==> src/rtl/bus_read_sequencer.sv <==
// Sequences reads from four tri-state bus drivers: enable one driver, let the bus settle, capture, hold for the consumer.
// Optional macro BRS_PARITY_EN widens BUS to 9 bits (odd parity in BUS[8]) and adds the PERR output.
module bus_read_sequencer #(
    parameter int SETTLE = 1
) (
    input  logic       CLK,
    input  logic       CLR,
    input  logic       REQ,
    input  logic [1:0] SEL,
    output logic       RDY,
    output logic [4:1] G,
`ifdef BRS_PARITY_EN
    input  logic [8:0] BUS,
`else
    input  logic [7:0] BUS,
`endif
    output logic [7:0] Q,
    output logic       VALID,
    input  logic       ACK,
`ifdef BRS_PARITY_EN
    output logic       PERR,
`endif
    output logic [1:0] state_dbg
);

    // Handshakes: REQ is taken on an edge where RDY=1; Q is handed over on an edge where VALID=1 and ACK=1.
    typedef enum logic [1:0] {
        IDLE  = 2'd0,
        DRIVE = 2'd1,
        HOLD  = 2'd2
    } state_t;

    state_t     state, state_next;
    logic [3:0] cnt, cnt_next;
    logic [1:0] sel_q, sel_next;
    logic [4:1] g_next;
    logic [7:0] q_next;
    logic       perr_q, perr_next;

    always_ff @(posedge CLK or posedge CLR) begin
        if (CLR) begin
            state  <= IDLE;
            cnt    <= 4'd0;
            sel_q  <= 2'd0;
            G      <= 4'b0000;
            Q      <= 8'h00;
            perr_q <= 1'b0;
        end else begin
            state  <= state_next;
            cnt    <= cnt_next;
            sel_q  <= sel_next;
            G      <= g_next;
            Q      <= q_next;
            perr_q <= perr_next;
        end
    end

    always_comb begin
        state_next = state;
        cnt_next   = cnt;
        sel_next   = sel_q;
        q_next     = Q;
        perr_next  = perr_q;
        case (state)
            IDLE: begin
                if (REQ) begin
                    state_next = DRIVE;
                    sel_next   = SEL;
                    cnt_next   = 4'(SETTLE);
                end
            end
            DRIVE: begin
                cnt_next = cnt - 4'd1;
                if (cnt == 4'd1) begin
                    state_next = HOLD;
                    q_next     = BUS[7:0];
`ifdef BRS_PARITY_EN
                    perr_next  = ~^BUS;
`endif
                end
            end
            HOLD: begin
                if (ACK) begin
                    state_next = IDLE;
                    perr_next  = 1'b0;
                end
            end
            default: state_next = IDLE;
        endcase
        // Enables are registered from the next state so G never glitches and is one-hot by construction.
        g_next = (state_next == DRIVE) ? (4'b0001 << sel_next) : 4'b0000;
    end

    assign RDY       = (state == IDLE);
    assign VALID     = (state == HOLD);
    assign state_dbg = state;

`ifdef BRS_PARITY_EN
    assign PERR = perr_q;
`else
    logic unused_perr;
    assign unused_perr = perr_q;
`endif

endmodule

==> config.mk <==
export PLATFORM = asap7
export DESIGN_NAME = bus_read_sequencer
export DESIGN_NICKNAME = d
export VERILOG_FILES = /design/src/rtl/bus_read_sequencer.sv
export SDC_FILE = /design/constraint.sdc
export NUM_CORES = 1
export LEC_CHECK = 0
export BUFFER_PORTS_ARGS = -buffer_cell BUFx2_ASAP7_75t_R
export CORE_ASPECT_RATIO = 1.5
export CORE_MARGIN = 1
export CORE_UTILIZATION = 45
export CORNER = BC
export CTS_BUF_LIST = BUFx16f_ASAP7_75t_R
export DETAILED_ROUTE_END_ITERATION = 7
export GPL_ROUTABILITY_DRIVEN = 0
export PLACE_DENSITY = 0.7
export SYNTH_ARGS = -nofsm -noshare
export SYNTH_HDL_FRONTEND = slang
export SYNTH_SLANG_ARGS = --single-unit
==> constraint.sdc <==
# times in ps, capacitances in fF
create_clock -name CLK -period 200 [get_ports CLK]
set_clock_uncertainty 20 [all_clocks]
set_input_delay 10 -clock CLK [delete_from_list [all_inputs] [get_ports CLK]]
set_output_delay 10 -clock CLK [all_outputs]
set_load 2 [all_outputs]
==> Word-level counts from Yosys, hierarchy flattened <==
Cells that the tools add are included.
{ "word_totals": {"regBits": 20, "input_bits": 14, "out_inout_bits": 16, "elab_cells": 25} }
{ "op_classes": {"n_addsub": 1, "n_eq_ne": 5, "shifts": 1, "n_mux": 9, "n_reduce_logical": 4} }
{ "op_table": {"columns": ["operator", "n"], "rows": [
  ["$mux W2", 5],
  ["$mux W4", 2],
  ["$pmux W4 S2", 1],
  ["$pmux W2 S3", 1],
  ["$eq A2 B1 Y1 const B", 2],
  ["$eq A4 B1 Y1 const B", 1],
  ["$reduce_and A2 Y1", 2],
  ["$shl A1 B2 Y4 const A", 1],
  ["$sub A4 B1 Y4 const B", 1],
  ["$eq A2 B2 Y1 const B", 1],
  ["$logic_not A2 Y1", 1],
  ["$ne A2 B2 Y1 const B", 1],
  ["$reduce_bool A2 Y1", 1]
]} }

==> Depth between registers and ports, before layout <==
Gate-level depths: netlist of the first run.
{ "depth": {"ltp_word": 5, "mapped_depth": 6, "depth_no_buf": 4} }

==> Worst setup path after synthesis of the first run <==
OpenSTA, ideal clock, no wires.
{ "synth_timing": {"path_type": "reg-to-reg", "from": "register state[1], in the netlist state_dbg[1]", "to": "register Q[0]", "setup_ps": 14.6, "t_arrival_ps": 154.2, "required_time_ps": 165.4, "slack_ps": 11.2, "stages_incl_launch_ff": 7, "path_buffers": 2, "period_less_slack_ps": 188.8, "cell_sequence": "DFFASRHQNx1 > INVx4 > OR5x1 > BUFx6f > BUFx12f > NAND2x2 > OA21x2"} }
{ "synth_between": {"elab_chain_len": 2} }
{ "synth_lines": {"columns": ["item", "line", "text"], "rows": [
  ["from (decl)", "33", "state_t state, state_next;"],
  ["from (signal assigned)", "49", "state <= state_next;"],
  ["$eq A2 B1 Y1", "64", "case (state)"],
  ["$reduce_and A2 Y1 (no source line)", null, null],
  ["to (signal assigned)", "53", "Q <= q_next;"],
  ["to (decl)", "17", "output logic [7:0] Q,"]
]} }
Every way passes these cells.
A chain may end at the register's enable or synchronous reset.

==> Worst setup path after layout of the first run <==
{ "layout_timing": {"from": "register state[1], in the netlist state_dbg[1]", "to": "register Q[4]"} }
The elaborated chain is that of the path after synthesis.

==> results of run 1 <==
## stage by stage
stage | hold slack (ps) | power, mW | worst slack (ps) | util [%] | area (um2)
after floorplan | -7.08 | 0.638 | 11.2 | - | 14.6
after global placement | 6.48 | 0.715 | 18.9 | 61.5 | 17.9
after detailed placement | 6.68 | 0.723 | 16.6 | 61.5 | 17.9
after CTS | 0.0670 | 0.934 | 15.4 | 71.1 | 20.6
after global routing | 0.406 | 0.962 | 9.40 | 71.1 | 20.6
final | 0.632 | 0.930 | 14.5 | 71.1 | 20.6
## routing by layer
layer	share of wire (%)	wire [um]
M2	31	81
M3	55	144
M4	6.8	18
M5	6.8	18
M6	0	0
M7	0	0
## state kept, by name (all words and copies together) (netlist names)
register	cells
G	4
sel_q	2
state_dbg	2
cnt	4
Q	8
## worst max path at each step
stage,from,slack [ps],to
2_1_floorplan,state_dbg[1],11,Q[0]
3_3_place_gp,state_dbg[1],19,Q[4]
3_5_place_dp,state_dbg[1],17,Q[4]
4_1_cts,state_dbg[1],15,Q[4]
5_1_grt,state_dbg[1],9,Q[4]
6_report,state_dbg[1],15,Q[4]
## kinds of logic after synthesis
family                 Yosys count  synth area share (%)
buffers and inverters           26                  11.2
and+or+nand+nor                 25                  16.6
AOI/OAI and AO/OA               22                  16.7
DFF                             20                  55.1
other                            1                 0.318
## synth_stat cells (all sizes together), types with 3 or more instances
cell type / count / area, um2
NOR2: 3 / 0.262
OA21: 10 / 1.02
INV: 23 / 1.06
BUF: 3 / 0.481
AND3: 3 / 0.262
AO21: 6 / 0.525
NAND2: 10 / 0.933
AND2: 4 / 0.350
OR3: 3 / 0.262
AO32: 4 / 0.467
DFFASRHQN: 20 / 7.58
## power by group through the flow
stage,Sequential (mW),Clock (mW),Combinational [mW]
3_5_place_dp,0.315,0,0.407
3_3_place_gp,0.314,0,0.401
5_1_grt,0.318,0.206,0.437
6_report,0.313,0.200,0.416
4_1_cts,0.314,0.202,0.419
2_1_floorplan,0.312,0,0.326
## what timing repair did
action / CTS / global route
endpoints found under the hold margin: 36 / 0
setup buffers: 0 / 0
hold buffers: 24 / 0
## worst register-to-register path: stages (launching register included)
cell,delay (ps)
DFFASRHQNx1,59
INVx4,9
OR5x1,32
BUFx6f,21
NAND2x1,13
OA21x2,17
## layout by cell type (no fill, tap or decap), types with 3 or more instances in the layout
master / count
AND2x2: 4
AO32x1: 4
NAND2x1: 9
AND3x1: 3
OA21x2: 10
DFFASRHQNx1: 20
NOR2x1: 3
BUFx16f: 3
INVx1: 21
OR3x1: 3
AO21x1: 6
BUFx2: 53
TIEHIx1: 20
## area by class of cell
type	count	area share [%]
inverter	23	5.16
sequential	20	36.7
tie	20	4.24
multi-input combinational	47	22.2
clock inverter	1	0.353
clock buffer	3	4.66
timing repair buffer	55	19.8
tap	48	6.78
==> results.json, run 1 <==
{
  "multiInputGateArea_um2": 4.59,
  "cp_num_cells": 5,
  "ys_ff_latch": 20,
  "io_pins": 30,
  "worst-r2r-setup-slack_ps": 15,
  "cts_made_buffers": 3,
  "tritoncts": "done",
  "yosys_most_used_dff": "DFFASRHQNx1",
  "grt_first_pass_wirelength_um": 448,
  "num_rows": 24,
  "grt.busiest_layer": "M3",
  "start_kind": "flip-flop",
  "required_ps": 194,
  "use_m3_pct": 13.4,
  "pwr-share-seq_pct": 33.7,
  "worstSetupEndpointType": "flip-flop",
  "internal_power_uw": 609,
  "hold_start": "BUS[7]",
  "clk_path_buf_depth": 2,
  "p_leak_nw": 9.79,
  "hpwl_um": 198,
  "r2r_start": "state_dbg[1]",
  "drt_iter0_markers": 29,
  "critical-path-max-stage-delay_ps": 59,
  "vias": 1045,
  "switching_share_pct": 34.5,
  "tns_ps": 0,
  "crit_buf_inv": 2,
  "avgSynthCellArea_um2": 0.146,
  "tightestPinTransition_ps": 117,
  "yosysSeqAreaShare_pct": 55.1,
  "ctsHtreeMaxLevel": 1,
  "track_usage_pct": 6.06,
  "grt_pass1_vias": 1108,
  "synth_cell_types": 21,
  "start_util_pct": 47.4,
  "syn_area_um2": 13.8,
  "pwr-share-clk_pct": 21.5,
  "use_m4_pct": 2.16,
  "synthArstFlopShare_pct": 100,
  "ir_worst_vdd_mv": 14.3,
  "final.period_utilization_pct": 92.7,
  "cp.arrival_ps": 180,
  "max_cap_violations": 0,
  "detail-route-antenna-nets": 0,
  "syn_to_final_growth_pct": 50.0,
  "drtPass1Iterations": 2,
  "coreArea_um2": 29.0,
  "antenna_cells": 0,
  "cp_max_fo": 17,
  "rsz0062_at_grt": "no",
  "reg2reg_depth": 5,
  "relSlewSlack_pct": 63.5,
  "whs_path_depth": 4,
  "slew_viol_final": 0,
  "die_area_um2": 57.2,
  "p_per_area_nw_per_um2": 45100,
  "slowest_stage": "DFFASRHQNx1",
  "critical-path-top-delay-family": "flip-flops",
  "switchingPower_uw": 321,
  "die_x_um": 6.52,
  "crit_type": "reg -> reg",
  "clock_sinks": 20,
  "finalHoldViolCount": 0,
  "clkSlewWorstSetupHoldPaths_ps": 8,
  "remaining_drc_errors": 0,
  "io_buffers": 29,
  "dp_cells": 189,
  "postCtsResizedCells": 0,
  "grt_max_degree": 21,
  "globalRoute.totalOverflow": 0,
  "drive_gt1_share_pct": 45.0,
  "grtUsagem2_pct": 10.7,
  "min_to": "Q[7]",
  "drt_wl_total_um": 263,
  "n_fill_cell": 161,
  "yosys_warnings": 1,
  "hp-class": "in -> reg",
  "timing.fmax_mhz": 5390,
  "fin_crit_ps": 185,
  "die_height_um": 8.77,
  "setup_viol": 0,
  "post_drt_wl_per_cell_um": 1.21,
  "combPwrFrac_pct": 44.8,
  "clk-insertion-delay-late_ps": 28,
  "root_buffer": "BUFx16f",
  "ff_latch_area_um2": 7.58,
  "status": "completed",
  "critical_path.cell_chain": "INVx4, OR5x1, BUFx6f, NAND2x1, OA21x2",
  "syn_inst": 94,
  "fin_cells": 217,
  "r2r_end": "Q[4]",
  "layout.nets": 184,
  "via_per_inst": 4.82
}
Power figures use the tool's default switching activity.
==> inputs of run 2 (changes only) <==
--- a/config.mk
+++ b/config.mk
@@ -6,7 +6,7 @@
 export NUM_CORES = 1
 export LEC_CHECK = 0
 export BUFFER_PORTS_ARGS = -buffer_cell BUFx2_ASAP7_75t_R
-export CORE_ASPECT_RATIO = 1.5
+export CORE_ASPECT_RATIO = 0.75
 export CORE_MARGIN = 1
 export CORE_UTILIZATION = 45
 export CORNER = BC
==> constraint.sdc (replaced) <==
# times in ps, capacitances in fF
create_clock -name CLK -period 190 [get_ports CLK]
set_clock_uncertainty 20 [all_clocks]
set_input_delay 9.5 -clock CLK [delete_from_list [all_inputs] [get_ports CLK]]
set_output_delay 9.5 -clock CLK [all_outputs]
set_load 2 [all_outputs]
==> run 2 against run 1 <==
Net effect:
- core utilization increased by 2.0 points
- sequential power increased by 2%
- non-clock buffer count increased by 12
- the run now ends with negative hold slack unresolved
- routed wire length increased by 3.4%
- fmax decreased by 0.54%
- largest cell class unchanged
- die area decreased by 0.40%
- highest routed layer unchanged
- sequential cell count unchanged
- count of clock-buffer cells in the layout unchanged
- first-iteration DRC count decreased by 62%
- global-route usage increased by 0.28 points
==> results.json, run 2 (synthesized netlist as in run 1, its figures left out) <==
{
  "violations": "negative hold slack",
  "slowest_stage": "DFFASRHQNx1",
  "layout.nets": 196,
  "vias": 1099,
  "start_kind": "flip-flop",
  "critical-path-max-stage-delay_ps": 47,
  "largest_reg_flops": 8,
  "timing.fmax_mhz": 5360,
  "p_leak_nw": 10.6,
  "antenna_cells": 0,
  "layout_commonest_cell": "BUFx2",
  "switching_share_pct": 34.3,
  "use_m4_pct": 3.59,
  "cp.arrival_ps": 182,
  "route.m3.wl_um": 132,
  "start_util_pct": 47.5,
  "finalHoldViolCount": 1,
  "internal_power_uw": 671,
  "die_height_um": 6.79,
  "drt_iter0_markers": 11,
  "final.period_utilization_pct": 98.1,
  "clkSlewWorstSetupHoldPaths_ps": 8,
  "io_buffers": 29,
  "wl_m2_um": 102,
  "hpwl_um": 174,
  "grt_max_degree": 21,
  "via_per_inst": 5.11,
  "grt.busiest_layer": "M3",
  "post_drt_wl_per_cell_um": 1.27,
  "clock_sinks": 20,
  "worstSetupEndpointType": "flip-flop",
  "crit_type": "reg -> reg",
  "switchingPower_uw": 350,
  "combPwrFrac_pct": 48.1,
  "drtPass1Iterations": 2,
  "hp-class": "in -> reg",
  "slew_viol_final": 0,
  "coreArea_um2": 29.0,
  "postCtsResizedCells": 0,
  "mostFrequentLayoutCells": "BUFx2, INVx1, DFFASRHQNx1, TIEHIx1, OA21x2",
  "setup_viol": 0,
  "globalRoute.totalOverflow": 0,
  "pwr-share-clk_pct": 20.8,
  "tns_ps": 0,
  "utilization_pct": 73.1,
  "drive_gt1_share_pct": 48.6,
  "clk_path_buf_depth": 2,
  "track_usage_pct": 6.33,
  "syn_to_final_growth_pct": 53.9,
  "regMostFlops": "Q",
  "critical-path-top-delay-family": "simple AND/OR/NAND/NOR gates",
  "multiInputGateArea_um2": 4.59,
  "m4_length_um": 26,
  "n_fill_cell": 157,
  "pwr-share-seq_pct": 31.2,
  "hold_ws_ps": -0.233,
  "crit_buf_inv": 2,
  "use_m3_pct": 13.2,
  "io_pins": 30,
  "required_ps": 185,
  "die_x_um": 8.39,
  "tightestPinTransition_ps": 121,
  "drt_wl_total_um": 272,
  "detail-route-antenna-nets": 0,
  "ff_latch_area_um2": 7.58,
  "cp_max_fo": 16,
  "cts_made_buffers": 3,
  "reg_top3": "Q x8, G x4, cnt x4",
  "die_area_um2": 56.9,
  "root_buffer": "BUFx16f",
  "grt_first_pass_wirelength_um": 442,
  "ctsHtreeMaxLevel": 1,
  "remaining_drc_errors": 0,
  "max_cap_violations": 0,
  "tritoncts": "done",
  "critical_path.cell_chain": "NAND2x1, OR5x1, BUFx6f, NAND2x2, OA21x2, BUFx2",
  "status": "finished with violations",
  "relSlewSlack_pct": 62.0,
  "grt_pass1_vias": 1076,
  "clk-insertion-delay-late_ps": 28,
  "num_rows": 17,
  "rsz0062_at_grt": "no",
  "ir_worst_vdd_mv": 10.1,
  "fin_crit_ps": 186,
  "p_per_area_nw_per_um2": 48200,
  "grtUsagem2_pct": 12.0
}
-- run 2: cell count changes in the layout (fill, tap and decap cells not counted) --
cell   delta
BUFx3     +5
BUFx2     +7
-- run 2: area by class of cell --
| type | instances | area share, % |
|---|---|---|
| clock inverters | 1 | 0.344 |
| tie cells | 20 | 4.13 |
| well taps | 34 | 4.68 |
| repair buffers | 67 | 23.8 |
| clock buffers | 3 | 4.54 |
| flip-flops and latches | 20 | 35.8 |
| multi-input cells | 47 | 21.7 |
| inverters | 23 | 5.02 |
-- run 2: stage by stage --
step                      hold WS, ps  instance area [um2]  power (mW)  setup WS, ps  instances
after floorplan                 -7.58                 14.6       0.672          1.15        113
after CTS                       0.350                 20.9        1.00          3.92        212
after global placement           5.94                 17.6       0.762          16.0        177
after detailed placement         5.94                 17.6       0.767          14.5        177
final                          -0.233                 21.2        1.02          3.52        215
after global routing            0.877                 21.2        1.05         0.142        215
-- run 2: routing by layer --
metal  vias to the layer above  share of wire, %
M1                         450                 -
M2                         580                38
M3                          54                49
M4                          15               9.6
M6                           0                 0
M7                           -                 0
M5                           0               4.0
-- run 2: power groups by stage --
stage | Sequential (mW) | Combinational (mW) | Clock, mW
2_1_floorplan | 0.328 | 0.343 | 0
3_3_place_gp | 0.324 | 0.438 | 0
3_5_place_dp | 0.326 | 0.442 | 0
4_1_cts | 0.324 | 0.465 | 0.212
5_1_grt | 0.322 | 0.512 | 0.217
6_report | 0.318 | 0.491 | 0.212
-- run 2: worst paths after layout --
kind | from | end | slack [ps] | cells past startpoint
worst min-delay path | BUS[3] | Q[3] | -0.2 | 4
worst min register to register | Q[1] | Q[1] | 29 | 2
max in group asynchronous | CLR | sel_q[0] | 128 | 3
worst max register to register | cnt[1] | Q[0] | 4 | 6
worst max-delay path | cnt[1] | Q[0] | 4 | 6
min in group asynchronous | CLR | Q[6] | 1 | 3
-- run 2: tightest hold or removal path: stages --
cell and delay (ps):
BUFx2 10, BUFx2 12, BUFx2 12, OA21x2 16
-- run 2: repair_timing --
item,4_1_cts,5_1_grt
hold buffers,31,0
endpoints found under the setup margin,0,1
hold endpoints to repair,36,0
setup buffers,0,3
==> inputs of run 3 (changes only) <==
--- a/config.mk
+++ b/config.mk
@@ -5,6 +5,7 @@
 export SDC_FILE = /design/constraint.sdc
 export NUM_CORES = 1
 export LEC_CHECK = 0
+export ABC_AREA = 1
 export BUFFER_PORTS_ARGS = -buffer_cell BUFx2_ASAP7_75t_R
 export CORE_ASPECT_RATIO = 0.75
 export CORE_MARGIN = 1
@@ -13,7 +14,7 @@
 export CTS_BUF_LIST = BUFx16f_ASAP7_75t_R
 export DETAILED_ROUTE_END_ITERATION = 7
 export GPL_ROUTABILITY_DRIVEN = 0
-export PLACE_DENSITY = 0.7
+export PLACE_DENSITY = 0.69
 export SYNTH_ARGS = -nofsm -noshare
 export SYNTH_HDL_FRONTEND = slang
 export SYNTH_SLANG_ARGS = --single-unit
==> run 3 against run 2 <==
Net effect:
- final cell count is 7.4% higher
- first-iteration DRC count is 91% higher
- routed wire length is 4.4% higher
- critical path type unchanged
- the flow now finishes without violations
- global-route usage is 0.10 points lower
- core utilization is 2.1 points lower
==> results.json, run 3 <==
{
  "status": "completed",
  "dpl-instance-area_um2": 19.3,
  "syn_to_final_growth_pct": 51.6,
  "tritoncts": "done",
  "grt_max_degree": 21,
  "yosys_warnings": 1,
  "finalHoldViolCount": 0,
  "io_pins": 30,
  "cts_made_buffers": 3,
  "mostFrequentLayoutCells": "BUFx2, INVx1, DFFASRHQNx1, TIEHIx1, NAND2x1",
  "tns_ps": 0,
  "detail-route-antenna-nets": 0,
  "synth_top_area_share_pct": 50.2,
  "io_buffers": 29,
  "globalRoute.totalOverflow": 0,
  "cp_max_fo": 9,
  "crit_buf_inv": 2,
  "drive_gt1_share_pct": 42.6,
  "clkSlewWorstSetupHoldPaths_ps": 8,
  "yosysSeqAreaShare_pct": 50.2,
  "syn_area_um2": 15.1,
  "synth_commonest_cells": "INVx1, DFFASRHQNx1, NAND2x1, AO21x1, OAI21x1",
  "yosys_most_used_dff": "DFFASRHQNx1",
  "antenna_cells": 0,
  "reg_top3": "Q x8, G x4, cnt x4",
  "fin_cells": 231,
  "clk-insertion-delay-late_ps": 28,
  "relSlewSlack_pct": 61.5,
  "ys_ff_latch": 20,
  "coreArea_um2": 32.3,
  "fin_crit_ps": 184,
  "n_fill_cell": 176,
  "slowest_stage": "DFFASRHQNx1",
  "p_leak_nw": 11.2,
  "p_per_area_nw_per_um2": 49200,
  "drt_iter0_markers": 21,
  "cpMostUsedCell": "NAND2x1",
  "critical-path-max-stage-delay_ps": 57,
  "tightestPinTransition_ps": 123,
  "ir_worst_vdd_mv": 12.2,
  "remaining_drc_errors": 0,
  "yosysTopAreaCell": "DFFASRHQNx1",
  "synth_cell_types": 17,
  "critical_path.cell_chain": "NOR2x2, BUFx6f, AND2x4, NAND2x1, NAND2x1, BUFx2",
  "die_x_um": 8.69,
  "clock_sinks": 20,
  "critical-path-top-delay-family": "simple AND/OR/NAND/NOR gates",
  "worstSetupEndpointType": "flip-flop",
  "track_usage_pct": 6.23,
  "avgSynthCellArea_um2": 0.140,
  "start_util_pct": 46.8,
  "via_per_inst": 5.15,
  "post_cts.repair.setup_buffers": 0,
  "final_area_um2": 22.9,
  "setup_viol": 0,
  "die_area_um2": 61.0,
  "crit_type": "reg -> reg",
  "grt_pass1_vias": 1157,
  "rsz0062_at_grt": "no",
  "die_height_um": 7.02,
  "start_kind": "flip-flop",
  "grt_first_pass_wirelength_um": 494,
  "regMostFlops": "Q",
  "max_cap_violations": 0,
  "largest_reg_flops": 8,
  "num_rows": 18,
  "cp.arrival_ps": 177,
  "drtPass1Iterations": 2,
  "root_buffer": "BUFx16f",
  "clk_path_buf_depth": 2,
  "layout_commonest_cell": "BUFx2",
  "hpwl_um": 207,
  "timing.fmax_mhz": 5450,
  "p_total_mw": 1.13,
  "slew_viol_final": 0,
  "post_drt_wl_per_cell_um": 1.23,
  "vias": 1190,
  "dp_cells": 194,
  "hp-class": "in -> async",
  "drt_wl_total_um": 284,
  "final.period_utilization_pct": 96.6,
  "hold_ws_ps": 2.71,
  "post-synth-top-count-cell": "INVx1",
  "syn_inst": 108,
  "synthArstFlopShare_pct": 100,
  "required_ps": 184,
  "layout.nets": 211,
  "synth_area_leaders": "DFFASRHQNx1, NAND2x1, AO21x1",
  "ctsHtreeMaxLevel": 1
}
-- run 3: cell count changes in the layout (fill, tap and decap cells not counted), moves of 4 or more --
cell / delta
AO32x1: -4
NAND2x2: +5
OAI21x1: +9
AND2x2: -4
AO21x1: +7
NAND2x1: +9
BUFx3: -4
OA21x2: -10
-- run 3: final timing paths --
| path | slack [ps] | cells past startpoint | start | end |
|---|---|---|---|---|
| setup reg to reg | 6 | 6 | state_dbg[0] | Q[5] |
| setup / recovery | 6 | 6 | state_dbg[0] | Q[5] |
| hold reg to reg | 28 | 2 | Q[4] | Q[4] |
| hold / removal | 3 | 3 | CLR | sel_q[0] |
| min in group CLK | 3 | 5 | ACK | state_dbg[1] |
| max in group asynchronous | 127 | 3 | CLR | Q[5] |
-- run 3: per-layer routing --
layer	vias to the layer above	wire, um	GRT usage (%)
M1	478	-	-
M2	634	101	12.5
M3	52	145	12.7
M4	26	16	2.74
M5	0	20	2.73
M6	0	0	0
M7	-	0	0
-- run 3: cells by family after synthesis --
family | Yosys count | synth area share (%)
xor gates and xnor gates | 1 | 1.06
and+or+nand+nor | 35 | 23.4
AOI/OAI and AO/OA | 25 | 16.9
other | 1 | 0.290
buffers and inverters | 26 | 8.20
DFF | 20 | 50.2
-- run 3: worst register-to-register path, stage by stage, from the launching register on --
cell	delay [ps]
DFFASRHQNx1	57
NOR2x2	20
BUFx6f	19
AND2x4	23
NAND2x1	10
NAND2x1	8
BUFx2	14
-- run 3: layout make-up --
type	instances	area [um2]	share of cell area, %
inverters	25	1.17	5.09
clock buffers	3	0.962	4.20
repair buffers	66	4.91	21.5
flip-flops and latches	20	7.58	33.1
tie cells	20	0.875	3.82
well taps	36	1.05	4.58
multi-input cells	61	6.36	27.8
-- run 3: per-stage QoR --
step                util [%]  worst slack [ps]
floorplan                  -              14.8
global placement        59.9              17.4
detailed placement      59.9              15.2
CTS                     70.6              2.83
global route            71.0              2.49
finish                  71.0              6.39
-- run 3: what timing repair did --
action	4_1_cts	5_1_grt
hold buffers	34	0
hold endpoints to repair	38	0
setup endpoints to repair	0	7
resized for setup	0	2
-- run 3: power breakdown --
part	leakage (nW)	switching, mW	total, mW	internal, mW
sequential	2.24	0.0591	0.321	0.262
combinational	7.97	0.339	0.605	0.266
clock	0.978	0.0573	0.201	0.144
